The PDK used here is ASAP7 with modified .lib files: the timing, capacitance and power values were changed, while the .lef, .gds and wire RC files are unchanged. All results below are for the modified .lib, and differ from what the original PDK gives.

==> src/rtl/pipe_ctrl_pkg.sv <==
// Shared definitions for the pipeline sequencing controller: the controller
// state encoding and the default length of the interrupt entry sequence.
package pipe_ctrl_pkg;

    // Controller states. INT_SEQ is only reachable when the interrupt
    // sequencer is built (PIPE_INT_SEQ_EN).
    typedef enum logic [1:0] {
        ST_RUN     = 2'd0,
        ST_INT_SEQ = 2'd1,
        ST_HALT    = 2'd2
    } pipe_state_e;

    // Default number of cycles spent pushing PC/flags on interrupt entry.
    localparam int INT_CYCLES_DEF = 2;

endpackage : pipe_ctrl_pkg

==> src/rtl/pipe_lu_detect.sv <==
// Load-use hazard detector: flags a decode-stage instruction that reads the
// destination of a load currently in EX. Purely combinational so it can be
// shared with a forwarding unit.
module pipe_lu_detect #(
    parameter int REG_W = 3
) (
    input  logic [REG_W-1:0] i_dec_rsrc1,
    input  logic [REG_W-1:0] i_dec_rsrc2,
    input  logic             i_dec_use1,
    input  logic             i_dec_use2,
    input  logic             i_ex_mem_read,
    input  logic [REG_W-1:0] i_ex_rdst,
    output logic             o_lu
);

    // A source only creates a hazard when the instruction actually reads it.
    function automatic logic src_hit(input logic             use_src,
                                     input logic [REG_W-1:0] rsrc,
                                     input logic [REG_W-1:0] rdst);
        return use_src && (rsrc == rdst);
    endfunction

    // Hazard exists only while the EX instruction is a load.
    always_comb begin
        o_lu = i_ex_mem_read &&
               (src_hit(i_dec_use1, i_dec_rsrc1, i_ex_rdst) ||
                src_hit(i_dec_use2, i_dec_rsrc2, i_ex_rdst));
    end

endmodule : pipe_lu_detect

==> src/rtl/pipe_hazard_ctrl.sv <==
// Pipeline sequencing controller: drives PC enable and the enable/flush of
// the fetch/decode and decode/ALU buffers. Resolves load-use stalls, taken
// branch flushes, multi-cycle interrupt entry and halt.
// Optional feature macro: PIPE_INT_SEQ_EN builds the interrupt sequencer
// (INT_SEQ state, step counter, pending flag). Without it i_int_req is
// ignored, the interrupt outputs are tied low and HALT exits only by rst.
module pipe_hazard_ctrl
    import pipe_ctrl_pkg::*;
#(
    parameter int INT_CYCLES = INT_CYCLES_DEF,
    parameter int REG_W      = 3
) (
    input  logic                            clk,
    input  logic                            rst,
    input  logic [REG_W-1:0]                i_dec_rsrc1,
    input  logic [REG_W-1:0]                i_dec_rsrc2,
    input  logic                            i_dec_use1,
    input  logic                            i_dec_use2,
    input  logic                            i_dec_hlt,
    input  logic                            i_ex_mem_read,
    input  logic [REG_W-1:0]                i_ex_rdst,
    input  logic                            i_ex_branch_taken,
    input  logic                            i_int_req,
    output logic                            o_pc_en,
    output logic                            o_fd_en,
    output logic                            o_fd_flush,
    output logic                            o_de_en,
    output logic                            o_de_flush,
    output logic                            o_int_active,
    output logic [$clog2(INT_CYCLES+1)-1:0] o_int_step,
    output logic                            o_int_done,
    output logic                            o_halted
);

    localparam int SW = $clog2(INT_CYCLES + 1);

    logic        lu;
    pipe_state_e state_q, state_d;

    pipe_lu_detect #(
        .REG_W (REG_W)
    ) u_lu_detect (
        .i_dec_rsrc1   (i_dec_rsrc1),
        .i_dec_rsrc2   (i_dec_rsrc2),
        .i_dec_use1    (i_dec_use1),
        .i_dec_use2    (i_dec_use2),
        .i_ex_mem_read (i_ex_mem_read),
        .i_ex_rdst     (i_ex_rdst),
        .o_lu          (lu)
    );

`ifdef PIPE_INT_SEQ_EN
    localparam logic [SW-1:0] LAST_STEP = SW'(INT_CYCLES - 1);

    logic [SW-1:0] step_q, step_d;
    logic          int_pending_q, int_pending_d;
    logic          int_want;
    logic          last_step;

    // In RUN a request seen this cycle is as good as one already pending.
    assign int_want  = int_pending_q | i_int_req;
    assign last_step = (step_q == LAST_STEP);

    // Step counter and pending-interrupt flag; a request during rst is dropped.
    always_ff @(posedge clk) begin
        if (rst) begin
            step_q        <= '0;
            int_pending_q <= 1'b0;
        end else begin
            step_q        <= step_d;
            int_pending_q <= int_pending_d;
        end
    end
`else
    // Request input has no consumer when the sequencer is not built.
    logic unused_int_req;
    assign unused_int_req = i_int_req;

    assign o_int_active = 1'b0;
    assign o_int_step   = '0;
    assign o_int_done   = 1'b0;
`endif

    // State register.
    always_ff @(posedge clk) begin
        if (rst) begin
            state_q <= ST_RUN;
        end else begin
            state_q <= state_d;
        end
    end

    // Next-state logic: branch > load-use > interrupt entry > halt > normal.
    always_comb begin
        state_d = state_q;
`ifdef PIPE_INT_SEQ_EN
        step_d        = step_q;
        // Requests accumulate in every state; entry to INT_SEQ consumes them.
        int_pending_d = int_pending_q | i_int_req;
`endif
        case (state_q)
            ST_RUN: begin
                if (i_ex_branch_taken || lu) begin
                    // Flush or stall cycle: interrupt/halt wait for a clean cycle.
                    state_d = ST_RUN;
`ifdef PIPE_INT_SEQ_EN
                end else if (int_want) begin
                    state_d       = ST_INT_SEQ;
                    step_d        = '0;
                    int_pending_d = 1'b0;
`endif
                end else if (i_dec_hlt) begin
                    state_d = ST_HALT;
                end
            end
`ifdef PIPE_INT_SEQ_EN
            ST_INT_SEQ: begin
                // Hazard inputs are ignored while the push slots run.
                if (last_step) begin
                    state_d = ST_RUN;
                    step_d  = '0;
                end else begin
                    step_d = step_q + SW'(1);
                end
            end
`endif
            ST_HALT: begin
`ifdef PIPE_INT_SEQ_EN
                if (int_pending_q) begin
                    state_d       = ST_INT_SEQ;
                    step_d        = '0;
                    int_pending_d = 1'b0;
                end
`else
                state_d = ST_HALT;
`endif
            end
            default: begin
                state_d = ST_RUN;
            end
        endcase
    end

    // Output logic: from registered state plus current hazard inputs, forced
    // to the safe values while rst is held.
    always_comb begin
        o_pc_en      = 1'b1;
        o_fd_en      = 1'b1;
        o_fd_flush   = 1'b0;
        o_de_en      = 1'b1;
        o_de_flush   = 1'b0;
        o_halted     = 1'b0;
`ifdef PIPE_INT_SEQ_EN
        o_int_active = 1'b0;
        o_int_step   = '0;
        o_int_done   = 1'b0;
`endif
        case (state_q)
            ST_RUN: begin
                if (i_ex_branch_taken) begin
                    // Wrong-path instructions in F/D and D/E are discarded;
                    // a coincident load-use stall dies with them.
                    o_fd_flush = 1'b1;
                    o_de_flush = 1'b1;
                end else if (lu) begin
                    // Hold PC and F/D, inject a bubble into EX.
                    o_pc_en    = 1'b0;
                    o_fd_en    = 1'b0;
                    o_de_flush = 1'b1;
                end
            end
`ifdef PIPE_INT_SEQ_EN
            ST_INT_SEQ: begin
                // PC loads only on the last step, when the vector is applied.
                o_pc_en      = last_step;
                o_fd_flush   = 1'b1;
                o_int_active = 1'b1;
                o_int_step   = step_q;
                o_int_done   = last_step;
            end
`endif
            ST_HALT: begin
                // Front end frozen; back end keeps draining bubbles.
                o_pc_en    = 1'b0;
                o_fd_en    = 1'b0;
                o_fd_flush = 1'b1;
                o_halted   = 1'b1;
            end
            default: begin
                o_pc_en = 1'b1;
            end
        endcase

        if (rst) begin
            o_pc_en      = 1'b0;
            o_fd_en      = 1'b0;
            o_fd_flush   = 1'b1;
            o_de_en      = 1'b0;
            o_de_flush   = 1'b1;
            o_halted     = 1'b0;
`ifdef PIPE_INT_SEQ_EN
            o_int_active = 1'b0;
            o_int_step   = '0;
            o_int_done   = 1'b0;
`endif
        end
    end

endmodule : pipe_hazard_ctrl

==> config.mk <==
export PLATFORM = asap7
export DESIGN_NAME = pipe_hazard_ctrl
export DESIGN_NICKNAME = d
export VERILOG_FILES = /design/src/rtl/pipe_ctrl_pkg.sv /design/src/rtl/pipe_lu_detect.sv /design/src/rtl/pipe_hazard_ctrl.sv
export SDC_FILE = /design/constraint.sdc
export NUM_CORES = 1
export LEC_CHECK = 0
export BC_NLDM_LIB_FILES = /design/modified/asap7sc7p5t_AO_RVT_FF_nldm_211120.lib /design/modified/asap7sc7p5t_INVBUF_RVT_FF_nldm_220122.lib /design/modified/asap7sc7p5t_OA_RVT_FF_nldm_211120.lib /design/modified/asap7sc7p5t_SIMPLE_RVT_FF_nldm_211120.lib /design/modified/asap7sc7p5t_SEQ_RVT_FF_nldm_220123.lib
export BUFFER_PORTS_ARGS = -buffer_cell BUFx3_ASAP7_75t_R
export CAP_MARGIN = 10
export CORE_AREA = 1 1 5.1 5.3
export CORNER = BC
export CTS_CLUSTER_DIAMETER = 5
export CTS_CLUSTER_SIZE = 16
export DETAILED_ROUTE_END_ITERATION = 6
export DIE_AREA = 0 0 6.1 6.3
export GPL_TIMING_DRIVEN = 0
export SETUP_SLACK_MARGIN = 15.0
export SYNTH_ARGS = -nofsm -noshare
export SYNTH_HDL_FRONTEND = slang
export SYNTH_SLANG_ARGS = --single-unit
==> constraint.sdc <==
# times in ps, capacitances in fF
create_clock -name clk -period 313 [get_ports clk]
set_clock_uncertainty 20 [all_clocks]
set_input_delay 31.3 -clock clk [delete_from_list [all_inputs] [get_ports clk]]
set_output_delay 31.3 -clock clk [all_outputs]
set_load 2 [all_outputs]
==> asap7_excerpts/config.mk <==
# Some lines of asap7/config.mk
# The design's config.mk overrides what is set with ?=.
export DONT_USE_CELLS          = *x1p*_ASAP7* *xp*_ASAP7*
export DONT_USE_CELLS          += SDF* ICG*
export PLACE_DENSITY ?= 0.60
export MIN_ROUTING_LAYER       ?= M2
export MIN_CLK_ROUTING_LAYER   ?= M4
export MAX_ROUTING_LAYER       ?= M7
==> asap7_excerpts/tech.lef <==
# Some lines of asap7/lef/asap7_tech_1x_201209.lef
LAYER M2
  TYPE ROUTING ;
  DIRECTION HORIZONTAL ;
  WIDTH 0.018 ;
  PITCH 0.045 0.036 ;
END M2
LAYER M3
  TYPE ROUTING ;
  DIRECTION VERTICAL ;
  PITCH 0.036 ;
  WIDTH 0.018 ;
END M3
LAYER M4
  TYPE ROUTING ;
  DIRECTION HORIZONTAL ;
  PITCH 0.048 ;
  WIDTH 0.024 ;
END M4
LAYER M5
  TYPE ROUTING ;
  DIRECTION VERTICAL ;
  PITCH 0.048 ;
  WIDTH 0.024 ;
END M5
LAYER M6
  TYPE ROUTING ;
  DIRECTION HORIZONTAL ;
  PITCH 0.064 ;
  WIDTH 0.032 ;
END M6
LAYER M7
  TYPE ROUTING ;
  DIRECTION VERTICAL ;
  PITCH 0.064 ;
  WIDTH 0.032 ;
  TYPE ROUTING ;
  DIRECTION VERTICAL ;
END M7
# Some lines of asap7/lef/asap7sc7p5t_28_R_1x_220121a.lef
SITE asap7sc7p5t
  CLASS CORE ;
  SIZE 0.054 BY 0.270 ;
END asap7sc7p5t
==> asap7_excerpts/setRC.tcl <==
# Some lines of asap7/setRC.tcl
# kohm/um and fF/um, for estimates until the routed wires are extracted.
set_layer_rc -layer M2 -resistance 4.62311E-02 -capacitance 1.84542E-01
set_layer_rc -layer M3 -resistance 3.63251E-02 -capacitance 1.53955E-01
set_layer_rc -layer M4 -resistance 2.03083E-02 -capacitance 1.89434E-01
set_layer_rc -layer M5 -resistance 1.93005E-02 -capacitance 1.71593E-01
set_layer_rc -layer M6 -resistance 1.18619E-02 -capacitance 1.76146E-01
set_layer_rc -layer M7 -resistance 1.25311E-02 -capacitance 1.47030E-01
set_wire_rc -signal -resistance 3.23151E-02 -capacitance 1.73323E-01
set_wire_rc -clock -resistance 5.13971E-02 -capacitance 1.44549E-01
==> asap7_excerpts/modified/cells.lib <==
/* Modified .lib (not the original ASAP7 values) */
/* An excerpt, not the whole library; the values are the modified ones that the flow read. Cells:
   for some kinds of gate, the type with the most instances after synthesis of the first run. Some
   cells of the worst setup path after layout of the first run are included. Some of that path's
   arcs have their delay table, with only the index points near the path's slews and loads. Of an
   arc's conditions, only those that set its delay on the path are kept. The other tables are
   samples, cut to their first index points. All files have the units and conditions of the first.
   Everything else is left out. */
/* /design/modified/asap7sc7p5t_AO_RVT_FF_nldm_211120.lib (modified) */
library (asap7sc7p5t_AO_RVT_FF_nldm_211120) {
  delay_model : table_lookup;
  capacitive_load_unit (1,ff);
  leakage_power_unit : "1pW";
  time_unit : "1ps";
  voltage_unit : "1V";
  input_threshold_pct_fall : 50;
  input_threshold_pct_rise : 50;
  nom_voltage : 0.77;
  output_threshold_pct_fall : 50;
  output_threshold_pct_rise : 50;
  slew_lower_threshold_pct_fall : 10;
  slew_lower_threshold_pct_rise : 10;
  slew_upper_threshold_pct_fall : 90;
  slew_upper_threshold_pct_rise : 90;
  lu_table_template (delay_template_7x7_x1) {
    variable_1 : input_net_transition;
    variable_2 : total_output_net_capacitance;
  }
  cell (AO21x1_ASAP7_75t_R) {
    area : 0.08748;
    pin (Y) {
      direction : output;
      function : "(A1 * A2) + (B)";
      max_capacitance : 46.08;
      timing () {
        related_pin : "A1";
        timing_sense : positive_unate;
        timing_type : combinational;
        cell_fall (delay_template_7x7_x1) {
          index_1 ("10, 20, 40");
          index_2 ("0.72, 1.44");
          values ( \
            "21.577, 24.5673", \
            "25.5175, 28.5323", \
            "31.283, 34.3656" \
          );
        }
      }
    }
    pin (A1) {
      direction : input;
      capacitance : 0.434006;
    }
    pin (A2) {
      direction : input;
      capacitance : 0.443921;
    }
    pin (B) {
      direction : input;
      capacitance : 0.444124;
    }
  }
  cell (AO221x1_ASAP7_75t_R) {
    area : 0.1458;
    leakage_power () {
      value : 107.135;
    }
    pin (Y) {
      direction : output;
      function : "(A1 * A2) + (B1 * B2) + (C)";
      max_capacitance : 46.08;
    }
    pin (A1) {
      direction : input;
      capacitance : 0.367079;
    }
    pin (A2) {
      direction : input;
      capacitance : 0.343148;
    }
    pin (B1) {
      direction : input;
      capacitance : 0.399305;
    }
    pin (B2) {
      direction : input;
      capacitance : 0.37631;
    }
    pin (C) {
      direction : input;
      capacitance : 0.374088;
    }
  }
}
/* /design/modified/asap7sc7p5t_INVBUF_RVT_FF_nldm_220122.lib (modified) */
library (asap7sc7p5t_INVBUF_RVT_FF_nldm_211120) {
  lu_table_template (delay_template_7x7_x1) {
    variable_1 : input_net_transition;
    variable_2 : total_output_net_capacitance;
  }
  power_lut_template (power_template_7x7_x1) {
    variable_1 : input_transition_time;
    variable_2 : total_output_net_capacitance;
  }
  cell (BUFx2_ASAP7_75t_R) {
    area : 0.0729;
    leakage_power () {
      value : 144.384;
    }
    pin (Y) {
      direction : output;
      function : "A";
      max_capacitance : 92.16;
      timing () {
        related_pin : "A";
        timing_sense : positive_unate;
        timing_type : combinational;
        cell_fall (delay_template_7x7_x1) {
          index_1 ("5, 10");
          index_2 ("1.44, 2.88");
          values ( \
            "16.7439, 19.5069", \
            "18.7912, 21.5564" \
          );
        }
      }
      internal_power () {
        related_pin : "A";
        rise_power (power_template_7x7_x1) {
          index_1 ("5, 10");
          index_2 ("1.44, 2.88");
          values ( \
            "0.193764, 0.202607", \
            "0.187964, 0.195664" \
          );
        }
      }
    }
    pin (A) {
      direction : input;
      capacitance : 0.398159;
    }
  }
  cell (INVx1_ASAP7_75t_R) {
    area : 0.04374;
    leakage_power () {
      value : 51.5336;
    }
    pin (Y) {
      direction : output;
      function : "!A";
      max_capacitance : 46.08;
      timing () {
        related_pin : "A";
        timing_sense : negative_unate;
        timing_type : combinational;
        cell_rise (delay_template_7x7_x1) {
          index_1 ("5, 10");
          index_2 ("0.72, 1.44, 2.88");
          values ( \
            "7.20728, 9.94776, 15.314", \
            "9.2583, 12.2814, 17.6235" \
          );
        }
      }
    }
    pin (A) {
      direction : input;
      capacitance : 0.546973;
    }
  }
}
/* /design/modified/asap7sc7p5t_OA_RVT_FF_nldm_211120.lib (modified) */
library (asap7sc7p5t_OA_RVT_FF_nldm_211120) {
  lu_table_template (delay_template_7x7_x1) {
    variable_1 : input_net_transition;
    variable_2 : total_output_net_capacitance;
  }
  cell (OA211x2_ASAP7_75t_R) {
    area : 0.11664;
    leakage_power () {
      value : 240.615;
    }
    pin (Y) {
      direction : output;
      function : "(A1 * B * C) + (A2 * B * C)";
      max_capacitance : 92.16;
      timing () {
        related_pin : "A2";
        timing_sense : positive_unate;
        timing_type : combinational;
        cell_fall (delay_template_7x7_x1) {
          index_1 ("10, 20, 40");
          index_2 ("1.44, 2.88, 5.76");
          values ( \
            "33.4517, 37.4079, 43.8713", \
            "37.7957, 41.7524, 48.145", \
            "45.8018, 49.7261, 56.1519" \
          );
        }
      }
    }
    pin (A1) {
      direction : input;
      capacitance : 0.449168;
    }
    pin (A2) {
      direction : input;
      capacitance : 0.473448;
    }
    pin (B) {
      direction : input;
      capacitance : 0.362724;
    }
    pin (C) {
      direction : input;
      capacitance : 0.371227;
    }
  }
}
/* /design/modified/asap7sc7p5t_SIMPLE_RVT_FF_nldm_211120.lib (modified) */
library (asap7sc7p5t_SIMPLE_RVT_FF_nldm_250407) {
  lu_table_template (delay_template_7x7) {
    variable_1 : input_net_transition;
    variable_2 : total_output_net_capacitance;
  }
  power_lut_template (power_template_7x7) {
    variable_1 : input_transition_time;
    variable_2 : total_output_net_capacitance;
  }
  cell (AND2x2_ASAP7_75t_R) {
    area : 0.08748;
    cell_leakage_power : 193.746;
    leakage_power () {
      value : 193.746;
    }
    pin (Y) {
      direction : output;
      function : "(A * B)";
      max_capacitance : 92.16;
      timing () {
        related_pin : "A";
        timing_sense : positive_unate;
        timing_type : combinational;
        cell_rise (delay_template_7x7) {
          index_1 ("5, 10, 20");
          index_2 ("1.44, 2.88, 5.76");
          values ( \
            "18.4713, 21.6342, 27.0901", \
            "19.7043, 22.8641, 28.3128", \
            "21.9046, 25.0812, 30.5461" \
          );
        }
      }
    }
    pin (A) {
      direction : input;
      capacitance : 0.531595;
    }
    pin (B) {
      direction : input;
      capacitance : 0.54239;
    }
  }
  cell (NAND2x1_ASAP7_75t_R) {
    area : 0.08748;
    cell_leakage_power : 87.6274;
    leakage_power () {
      value : 87.6274;
    }
    pin (Y) {
      direction : output;
      function : "(!A) + (!B)";
      max_capacitance : 46.08;
      timing () {
        related_pin : "A";
        timing_sense : negative_unate;
        timing_type : combinational;
        cell_rise (delay_template_7x7) {
          index_1 ("5, 10");
          index_2 ("0.72, 1.44");
          values ( \
            "7.59984, 9.56206", \
            "9.2061, 11.18" \
          );
        }
      }
    }
    pin (A) {
      direction : input;
      capacitance : 0.766076;
    }
    pin (B) {
      direction : input;
      capacitance : 0.76719;
    }
  }
  cell (NOR2x1_ASAP7_75t_R) {
    area : 0.08748;
    cell_leakage_power : 100.003;
    leakage_power () {
      value : 100.003;
    }
    pin (Y) {
      direction : output;
      function : "(!A * !B)";
      max_capacitance : 46.08;
      timing () {
        related_pin : "A";
        timing_sense : negative_unate;
        timing_type : combinational;
        cell_rise (delay_template_7x7) {
          index_1 ("5, 10");
          index_2 ("0.72, 1.44, 2.88");
          values ( \
            "8.16867, 10.443, 14.8912", \
            "9.63594, 11.9828, 16.4533" \
          );
        }
      }
    }
    pin (A) {
      direction : input;
      capacitance : 0.762608;
    }
    pin (B) {
      direction : input;
      capacitance : 0.772933;
    }
  }
  cell (OR4x1_ASAP7_75t_R) {
    area : 0.10206;
    cell_leakage_power : 138.629;
    leakage_power () {
      value : 138.629;
    }
    pin (Y) {
      direction : output;
      function : "(A) + (B) + (C) + (D)";
      max_capacitance : 46.08;
      timing () {
        related_pin : "D";
        timing_sense : positive_unate;
        timing_type : combinational;
        cell_fall (delay_template_7x7) {
          index_1 ("5, 10");
          index_2 ("0.72, 1.44");
          values ( \
            "37.4518, 41.682", \
            "38.6204, 42.8476" \
          );
        }
      }
    }
    pin (A) {
      direction : input;
      capacitance : 0.538683;
    }
    pin (B) {
      direction : input;
      capacitance : 0.503189;
    }
    pin (C) {
      direction : input;
      capacitance : 0.502114;
    }
    pin (D) {
      direction : input;
      capacitance : 0.516963;
    }
  }
  cell (TIELOx1_ASAP7_75t_R) {
    area : 0.04374;
    cell_leakage_power : 2.18012;
    leakage_power () {
      value : 2.18012;
    }
    pin (L) {
      direction : output;
      function : "0";
    }
  }
  cell (XOR2x1_ASAP7_75t_R) {
    area : 0.17496;
    pin (Y) {
      direction : output;
      function : "(A * !B) + (!A * B)";
      max_capacitance : 46.08;
      timing () {
        related_pin : "B";
        timing_sense : positive_unate;
        timing_type : combinational;
        when : "!A";
        cell_fall (delay_template_7x7) {
          index_1 ("5, 10, 20");
          index_2 ("0.72, 1.44, 2.88");
          values ( \
            "13.2434, 14.453, 16.4415", \
            "14.4499, 15.6473, 17.6374", \
            "17.0132, 18.1945, 20.1829" \
          );
        }
      }
    }
    pin (A) {
      direction : input;
      capacitance : 1.15631;
    }
    pin (B) {
      direction : input;
      capacitance : 1.15391;
    }
  }
  cell (XOR2x2_ASAP7_75t_R) {
    area : 0.16038;
    cell_leakage_power : 321.749;
    leakage_power () {
      value : 321.749;
    }
    pin (Y) {
      direction : output;
      function : "(A * !B) + (!A * B)";
      max_capacitance : 92.16;
      internal_power () {
        related_pin : "B";
        rise_power (power_template_7x7) {
          index_1 ("5, 10, 20");
          index_2 ("1.44, 2.88, 5.76");
          values ( \
            "1.52273, 1.53864, 1.56487", \
            "1.50831, 1.52743, 1.54819", \
            "1.50015, 1.51808, 1.54134" \
          );
        }
      }
    }
    pin (A) {
      direction : input;
      capacitance : 0.677162;
    }
    pin (B) {
      direction : input;
      capacitance : 0.735583;
    }
  }
}
/* /design/modified/asap7sc7p5t_SEQ_RVT_FF_nldm_220123.lib (modified) */
library (asap7sc7p5t_SEQ_RVT_FF_nldm_220123) {
  lu_table_template (delay_template_7x7) {
    variable_1 : input_net_transition;
    variable_2 : total_output_net_capacitance;
  }
  power_lut_template (passive_power_template_7x1) {
    variable_1 : input_transition_time;
  }
  cell (DFFHQNx1_ASAP7_75t_R) {
    area : 0.2916;
    leakage_power () {
      value : 254.68;
    }
    pin (QN) {
      direction : output;
      function : "IQN";
      max_capacitance : 46.08;
      timing () {
        related_pin : "CLK";
        timing_sense : non_unate;
        timing_type : rising_edge;
        cell_rise (delay_template_7x7) {
          index_1 ("5, 10");
          index_2 ("0.72, 1.44, 2.88");
          values ( \
            "31.0545, 34.1193, 39.1303", \
            "32.5016, 35.5298, 40.5464" \
          );
        }
      }
    }
    pin (CLK) {
      direction : input;
      capacitance : 0.407168;
      internal_power () {
        when : "(!D * !QN)";
        fall_power (passive_power_template_7x1) {
          index_1 ("5, 10, 20");
          values ( \
            "0.978117, 0.970222, 0.963195" \
          );
        }
      }
    }
    pin (D) {
      direction : input;
      capacitance : 0.484653;
    }
    ff (IQN,IQNN) {
      clocked_on : "CLK";
      next_state : "!D";
    }
  }
}
The following results are with the modified .lib, not the original.
# After elaboration in Yosys (flattened, before gate mapping)

Index checks and enable logic that the tools add are counted.

Equal/unequal tests: 4
Multiplexer cells: 17
Reductions and logical operators: 6

Operators by type and width:

| operator                                   | count |
|---|---|
| two-way mux 1 bit                          | 12 |
| equality test 3 bit                        | 2 |
| two-way mux 2 bit                          | 2 |
| case mux 1 bit (2 select lines)            | 2 |
| case mux 2 bit (2 select lines)            | 1 |
| logical AND 1 bit                          | 3 |
| != test 3 bit, second input constant       | 1 |
| equality test 2 bit, second input constant | 1 |
| zero test 2 bit                            | 1 |
| logical OR 1 bit                           | 2 |

Bits in registers: 2
Output and inout bits: 10
Logic and storage cells: 28

# Logic depth before layout (Yosys ltp)

Gate-level depths: netlist of the first run.

Word-level depth: 8
Mapped depth: 6
Depth with buffers taken out: 4

# Modules after synthesis

From an unflattened synthesis of the first run, not the netlist that was laid out.

Cell total of the unflattened synthesis: 26
Area, all modules: 3.076 um^2

By module, submodules not included:

| module           | instances | cells an instance | area an instance (um^2) | sequential area each (um^2) |
|---|---|---|---|---|
| pipe_hazard_ctrl | 1         | 17                | 1.779                   | 0.292 |
| pipe_lu_detect   | 1         | 9                 | 1.298                   | 0.000 |

# Least setup slack after synthesis of the first run

OpenSTA, ideal clock, no wires.

Kind: input-to-output
Start point: in i_dec_rsrc1[1]
End point: out o_pc_en
Arrival: 179.0 ps
Required time: 261.7 ps
Setup slack: 82.7 ps
Stages on the path: 6
Path buffers: 2
Path through: XOR2x2 OR4x1 AO21x1 OA211x2 BUFx6f BUFx2

Longest elaborated chain between the ends: 8

RTL lines:

| what                            | line                   | source |
|---|---|---|
| from (decl)                     | pipe_hazard_ctrl.sv:15 | `input logic [REG_W-1:0] i_dec_rsrc1,` |
| equality test 3 bit             | pipe_lu_detect.sv:20   | `return use_src && (rsrc == rdst);` |
| logical AND 1 bit               | pipe_lu_detect.sv:20   |  |
| logical OR 1 bit                | pipe_lu_detect.sv:26   | `(src_hit(i_dec_use1, i_dec_rsrc1, i_ex_rdst) \|\|` |
| logical AND 1 bit               | pipe_lu_detect.sv:25   | `o_lu = i_ex_mem_read &&` |
| two-way mux 1 bit (2 in a row)  | --                     |  |
| case mux 1 bit (2 select lines) | --                     |  |
| two-way mux 1 bit               | --                     |  |
| to (decl)                       | pipe_hazard_ctrl.sv:24 | `output logic o_pc_en,` |

Every way passes these cells.

# Worst setup path after layout of the first run

Start point: in i_ex_rdst[0]
End point: out o_pc_en

Longest elaborated chain between the ends: 8

RTL lines:

| what                              | line                    | source |
|---|---|---|
| from (decl)                       | pipe_hazard_ctrl.sv:21  | `input logic [REG_W-1:0] i_ex_rdst,` |
| equality test 3 bit               | pipe_lu_detect.sv:20    |  |
| logical AND 1 bit                 | pipe_lu_detect.sv:20    |  |
| logical OR 1 bit *                | pipe_lu_detect.sv:26    |  |
| logical AND 1 bit *               | pipe_lu_detect.sv:25    |  |
| two-way mux 1 bit *               | pipe_hazard_ctrl.sv:165 | `end else if (lu) begin` |
| two-way mux 1 bit *               | pipe_hazard_ctrl.sv:160 | `if (i_ex_branch_taken) begin` |
| case mux 1 bit (2 select lines) * | pipe_hazard_ctrl.sv:158 | `case (state_q)` |
| two-way mux 1 bit *               | pipe_hazard_ctrl.sv:194 | `if (rst) begin` |

Mark *: on every way between the ends. The rest lies on a longest branch, timed or not.

# The excerpt's cells in the synthesized netlist of the first run

Cells by type:

| library cell    | count | area of all instances (um^2) |
|---|---|---|
| BUFx2           | 6     | 0.437 |
| INVx1           | 6     | 0.262 |
| XOR2x2          | 5     | 0.802 |
| OR4x1           | 2     | 0.204 |
| AND2x2          | 2     | 0.175 |
| DFFHQNx1        | 1     | 0.292 |
| XOR2x1          | 1     | 0.175 |
| AO221x1         | 1     | 0.146 |
| OA211x2         | 1     | 0.117 |
| AO21x1          | 1     | 0.087 |
| NAND2x1         | 1     | 0.087 |
| NOR2x1          | 1     | 0.087 |
| TIELOx1         | 1     | 0.044 |
| other types (4) | 4     | 0.437 |
| total           | 33    | 3.353 |

# Cell delays on the worst setup path of the routed design of the first run

Loads are pin plus wire capacitance. Wire resistance can move a delay away from a plain table lookup.

Kind: input-to-output
Arrival at the input port: 31.3 ps

Arc by arc:

| library cell | pins    | edge in and out | input wire delay (ps) | slew at the input (ps) | fanout | output load (fF) | arc delay (ps) |
|---|---|---|---|---|---|---|---|
| BUFx3        | A -> Y  | fall -> fall    | 0.0                   | 0.1                    | 2      | 1.90             | 13.8 |
| XOR2x1       | B -> Y  | fall -> fall    | 0.1                   | 8.2                    | 1      | 0.63             | 13.9 |
| OR4x1        | D -> Y  | fall -> fall    | 0.1                   | 7.1                    | 2      | 1.32             | 41.4 |
| AO21x1       | A1 -> Y | fall -> fall    | 0.1                   | 19.2                   | 2      | 0.92             | 26.0 |
| OA211x2      | A2 -> Y | fall -> fall    | 0.0                   | 11.3                   | 1      | 1.02             | 32.9 |
| BUFx6f       | A -> Y  | fall -> fall    | 0.1                   | 14.2                   | 2      | 0.92             | 16.9 |
| BUFx2        | A -> Y  | fall -> fall    | 0.0                   | 5.4                    | 1      | 0.49             | 15.1 |
| BUFx3        | A -> Y  | fall -> fall    | 0.0                   | 5.8                    | 1      | 2.15             | 16.5 |

Arrival: 208.4 ps
Required time: 261.7 ps
Setup slack: 53.3 ps

The following results are with the modified .lib, not the original.
==> run metrics, run 1 <==
required time of the worst setup path=262 ps; final net count=76; Post-DP HPWL=71.4 µm; Top Registers=state_q x1; antenna viol nets, final=0; CP cell instances=BUFx3, XOR2x1, OR4x1, AO21x1, OA211x2, BUFx6f, BUFx2, BUFx3; number of port buffers=21; final setup fails=0; worst min-delay path category=flip-flop to flip-flop; final setup margin=53.3 ps; sequential area share after synthesis=0.0870; run status=finished, final reports clean; Reg with most FFs=state_q; Period minus WS final=260 ps; Setup CP Type=input port to output port; Die ar.=38.4 µm²; syn_area_per_cell=0.102 µm²; final hold vios=0; distinct cell type count after synthesis=17; # diodes=0; Area Overhead vs Synth=84.8%; dpl cells=87; Post-Syn Instances=33; gr usage total=0.0238; M4 wire length=15 µm; Post-synth ARST share=0; MaxCap Viol Count=0; Worst Max-Slew Pin Slew=23.4 ps; Slew HR=0.927; global placement routability congestion=0.471; routed vias=302; most common flop cell mapped by yosys=DFFHQNx1; DR vias/cell=3.47; Placement Rows=15; Post-CTS Setup Bufs=0; cell taking the most area after synthesis=XOR2x2; worst hold path depth=3; Commonest cells post-synth=6 x BUFx2, 6 x INVx1, 5 x XOR2x2; Pwr Density=4930 nW/µm²; max reg flops=1; max-slew violation count=0; total gr overflow=0; die width=6.10 µm; Worst setup SP type=input port; vias in the first global route=342; critical path arrival=208 ps; Syn. warnings=1; core area=16.4 µm²; largest net degree at the start of global routing=6; crit path capture type=output port; top cell type's share of synthesized area=0.239; layout cell share with drive strength beyond 1=0.649; 1st-pass router iterations=2; Post-CTS Hold Buffers=0; Max FO, Critical Path=2; Reg2Reg Depth=3; RSZ-0062 raised after global routing=no; post-CTS sizing=0; Starting Density=0.204; design area=6.20 µm²; Die Y=6.30 µm; Clk pin slew, worst setup/hold paths=0.1 ps; CP most frequent cell=BUFx3; Fill cells=93; io pins=27; Final Cycle Share=0.830; Worst-Skew Late Latency=0.04 ps; f_max=3850 MHz; Yosys reg bits=1; DRC errors left=0; M2 Wirelength=23 µm; pre-CTS setup slack=52.3 ps; Post-Syn Area=3.35 µm²; top post-synthesis cells by area=XOR2x2 24%, BUFx2 13%, DFFHQNx1 8.7%, INVx1 7.8%, OR4x1 6.1%; VDD IR max=0.00102 V; LEAKAGE=0.00705 µW; WL final=71 µm; final setup TNS=0 ps; WL/cell=0.816 µm; WL M3=20 µm; critical path's largest stage delay=41 ps; 1st-iter DRT viols=9; global-route wire length before repair=125 µm; slowest CP cell=OR4x1; Placement Cell Area=6.20 µm²; Final Non-Filler Cells=87
-- cells by family (layout without fill, tap and decap cells) --
logic type                Yosys count  in the layout  synth area share
AOI/OAI and AO/OA                   4              4             0.139
DFF                                 1              1            0.0870
and+or+nand+nor                     7              7             0.191
other                               1              4            0.0130
xor gates and xnor gates            6              6             0.291
buffers and inverters              14             35             0.278
-- layout make-up --
class	instances	area, µm²	share of cell area
sequential	1	0.292	0.0471
inverter	6	0.262	0.0424
multi-input combinational	17	2.08	0.336
timing repair buffer	21	1.84	0.296
buffer	8	0.671	0.108
tap	30	0.875	0.141
tie	4	0.175	0.0282
-- worst paths after layout --
kind | start | to | slack [ps]
max reg2reg | state_q[1] | state_q[1] | 188
max | i_ex_rdst[0] | o_pc_en | 53
min reg2reg | state_q[1] | state_q[1] | 53
min | state_q[1] | state_q[1] | 53
-- report_power, final --
group	switching (µW)	internal [µW]
Sequential	0.427	7.37
Combinational	6.92	15.9
Clock	0	0
Total	7.35	23.2
-- per-layer routing --
metal | vias up | part of all wire | GRT usage
M1 | 141 | - | -
M2 | 126 | 0.32 | 0.0510
M3 | 26 | 0.28 | 0.0317
M4 | 9 | 0.21 | 0.0195
M5 | 0 | 0.14 | 0.0196
M6 | 0 | 0 | 0
M7 | - | 0 | 0
-- stage by stage --
step	utilization	hold slack (ps)	power, µW
finish	0.378	52.9	30.6
global route	0.378	56.5	31.8
CTS	0.378	53.0	30.8
detailed placement	0.378	52.7	30.7
global placement	0.378	53.3	30.7
floorplan	-	41.0	21.9
-- layout by cell type, fill, tap and decap left out, drive strengths merged, types with 2 or more instances in the layout --
cell   count
BUF       29
INV        6
XOR2       6
TIELO      4
OR4        2
AND2       2
-- critical path: cells and delay by family --
family / cells / cell delay [ps]
buf+inv: 4 / 62
compound gates: 2 / 59
simple gates: 1 / 41
xor+xnor: 1 / 14
No activity file was read; power rests on OpenSTA's default activity.
==> inputs of run 2 (changes only) <==
==> constraint.sdc (replaced) <==
# times in ps, capacitances in fF
create_clock -name clk -period 240 [get_ports clk]
set_clock_uncertainty 20 [all_clocks]
set_input_delay 24 -clock clk [delete_from_list [all_inputs] [get_ports clk]]
set_output_delay 24 -clock clk [all_outputs]
set_load 2 [all_outputs]
The following results are with the modified .lib, not the original.
==> run 2 against run 1 <==
  * Combinational power rose by 44%
  * Via count is 3.3% higher
  * Final area rose by 7.8%
  * Global-route usage rose by 0.17 points
  * Routed wire length rose by 7.0%
  * Register-to-register slack worse by 73 ps
  * Critical path depth did not move
  * Worst setup slack worse by 53 ps
  * Sequential share of layout area fell by 0.34 points
  * Cell count rose by 1.1%
  * Total power rose by 40%
  * Hold slack got worse by 1.7 ps
  * Critical path type unchanged
  * Largest power group unchanged
  * Highest routed layer unchanged
==> run metrics, run 2 (same netlist as run 1, synthesis figures left out) <==
run status=finished, final reports clean; antenna viol nets, final=0 (unchanged); final setup fails=0 (unchanged); die width=6.10 µm (unchanged); routed vias=312 (+3.3%); crit path from=i_ex_rdst[1]; largest net degree at the start of global routing=6 (unchanged); Placement Cell Area=6.20 µm² (unchanged); max reg flops=1 (unchanged); Worst-Skew Late Latency=0.04 ps (about the same); core area=16.4 µm² (unchanged); Slew HR=0.927 (about the same); WL final=76 µm (+7.0%); Placement Rows=15 (unchanged); WL/cell=0.864 µm (+5.8%); Max FO, Critical Path=2 (unchanged); Final Cycle Share=0.998; commonest non-fill, non-tap cell in the layout=BUFx3; io pins=27 (unchanged); gr usage total=0.0256 (+0.00173); MaxCap Viol Count=0 (unchanged); Area Overhead vs Synth=99.2%; CP cell instances=BUFx6f, XOR2x2, OR4x1, AO21x1, OA211x2, BUFx6f, BUFx6f, BUFx6f; R2R Path End=state_q[1]; Die Y=6.30 µm (unchanged); Buf/Inv on CP=4 (unchanged); Worst Max-Slew Pin Slew=23.4 ps (+0.00195 ps); f_max=4170 MHz; CP top delay family=compound AO/OA/AOI/OAI gates; Post-CTS Hold Buffers=0 (unchanged); Reg with most FFs=state_q; Finished Core Util=0.407 (+0.0293); total power=43.0 µW (+40%); global placement routability congestion=0.471 (unchanged); Register-to-Register Setup Slack=115 ps (-73 ps); required time of the worst setup path=196 ps (-66 ps); Clk pin slew, worst setup/hold paths=0.1 ps (about the same); worst hold path depth=4 (+1); 1st-pass router iterations=2 (unchanged); CP most frequent cell=BUFx6f; worst min-delay path category=input port to flip-flop; critical path's largest stage delay=42 ps (about the same); Post-DP HPWL=71.4 µm (unchanged); total gr overflow=0 (unchanged); commonest cells after routing, fill and taps aside=16 x BUFx3, 6 x INVx1, 6 x BUFx6f; LEAKAGE=0.00795 µW (+13%); global-route wire length before repair=134 µm (+7.2%); end of the worst hold path=state_q[1]; min-delay src=i_ex_branch_taken; # diodes=0 (unchanged); max-slew violation count=0 (unchanged); VDD IR max=0.00135 V (+33%); Pwr Density=6430 nW/µm² (+30%); RSZ-0062 raised after global routing=yes; Worst setup SP type=input port; Starting Density=0.204 (unchanged); Reg2Reg Depth=3 (unchanged); design area=6.68 µm² (+7.8%); DRC errors left=0 (unchanged); Die ar.=38.4 µm² (unchanged); critical path arrival=196 ps (-13 ps); final hold vios=0 (unchanged); vias in the first global route=353 (+3.2%); crit path capture type=output port; Period minus WS final=240 ps; Top Registers=state_q x1; final net count=77 (+1.3%); number of port buffers=21 (unchanged); layout cell share with drive strength beyond 1=0.655 (+0.00605); R2R Path Start=state_q[1]; DR vias/cell=3.55 (+2.1%); Setup CP Type=input port to output port; 1st-iter DRT viols=9 (unchanged); slowest CP cell=OR4x1
-- run 2: cell count changes in the layout (fill, tap and decap cells not counted), sizes merged --
cell  previous run  this run
BUF             29        30
-- run 2: worst min-delay path, cell delays in order --
cell,delay [ps]
BUFx3,13
INVx1,7
AO32x1,21
BUFx3,15
-- run 2: how the worst max path moves through the flow --
stage / end / slack (ps) / depth (start not counted)
floorplan: o_pc_en / 24 / 6
global placement: o_pc_en / -6 / 8
detailed placement: o_pc_en / -6 / 8
CTS: o_pc_en / -0.9 / 8
global route: o_pc_en / -4 / 8
finish: o_pc_en / 0.4 / 8
-- run 2: area by class of cell --
cell class | count | area [µm²]
inverters | 6 | 0.262
tie cells | 4 | 0.175
repair buffers | 22 | 2.25
well taps | 30 | 0.875
plain buffers | 8 | 0.744
multi-input cells | 17 | 2.08
flip-flops and latches | 1 | 0.292
fillers | 98 | 9.72
-- run 2: per-layer routing --
metal	wire length, µm	global-route usage	share of wire	vias up
M5	10	0.0196	0.13	0
M3	24	0.0366	0.32	26
M7	0	0	0	-
M1	-	-	-	143
M4	13	0.0149	0.17	9
M6	0	0	0	0
M2	26	0.0582	0.34	134
-- run 2: per-stage QoR --
step	hold WS [ps]	TNS, ps	cells	setup slack, ps
2_1_floorplan	33.7	0	36	24.3
3_3_place_gp	51.3	-5.63	87	-5.63
3_5_place_dp	51.0	-6.06	87	-6.06
4_1_cts	51.5	-0.930	87	-0.930
5_1_grt	53.3	-4.11	88	-4.11
6_report	51.2	0	88	0.382
-- run 2: where the power goes --
part | internal, µW | total, µW | switching, µW
sequential | 9.61 | 10.2 | 0.557
combinational | 23.3 | 32.8 | 9.43
clock | 0 | 0 | 0
-- run 2: what timing repair did --
item                       in CTS  in global routing
pin swaps                       5                  4
setup buffers                   0                  1
resized for setup              11                  1
setup endpoints to repair       2                  2
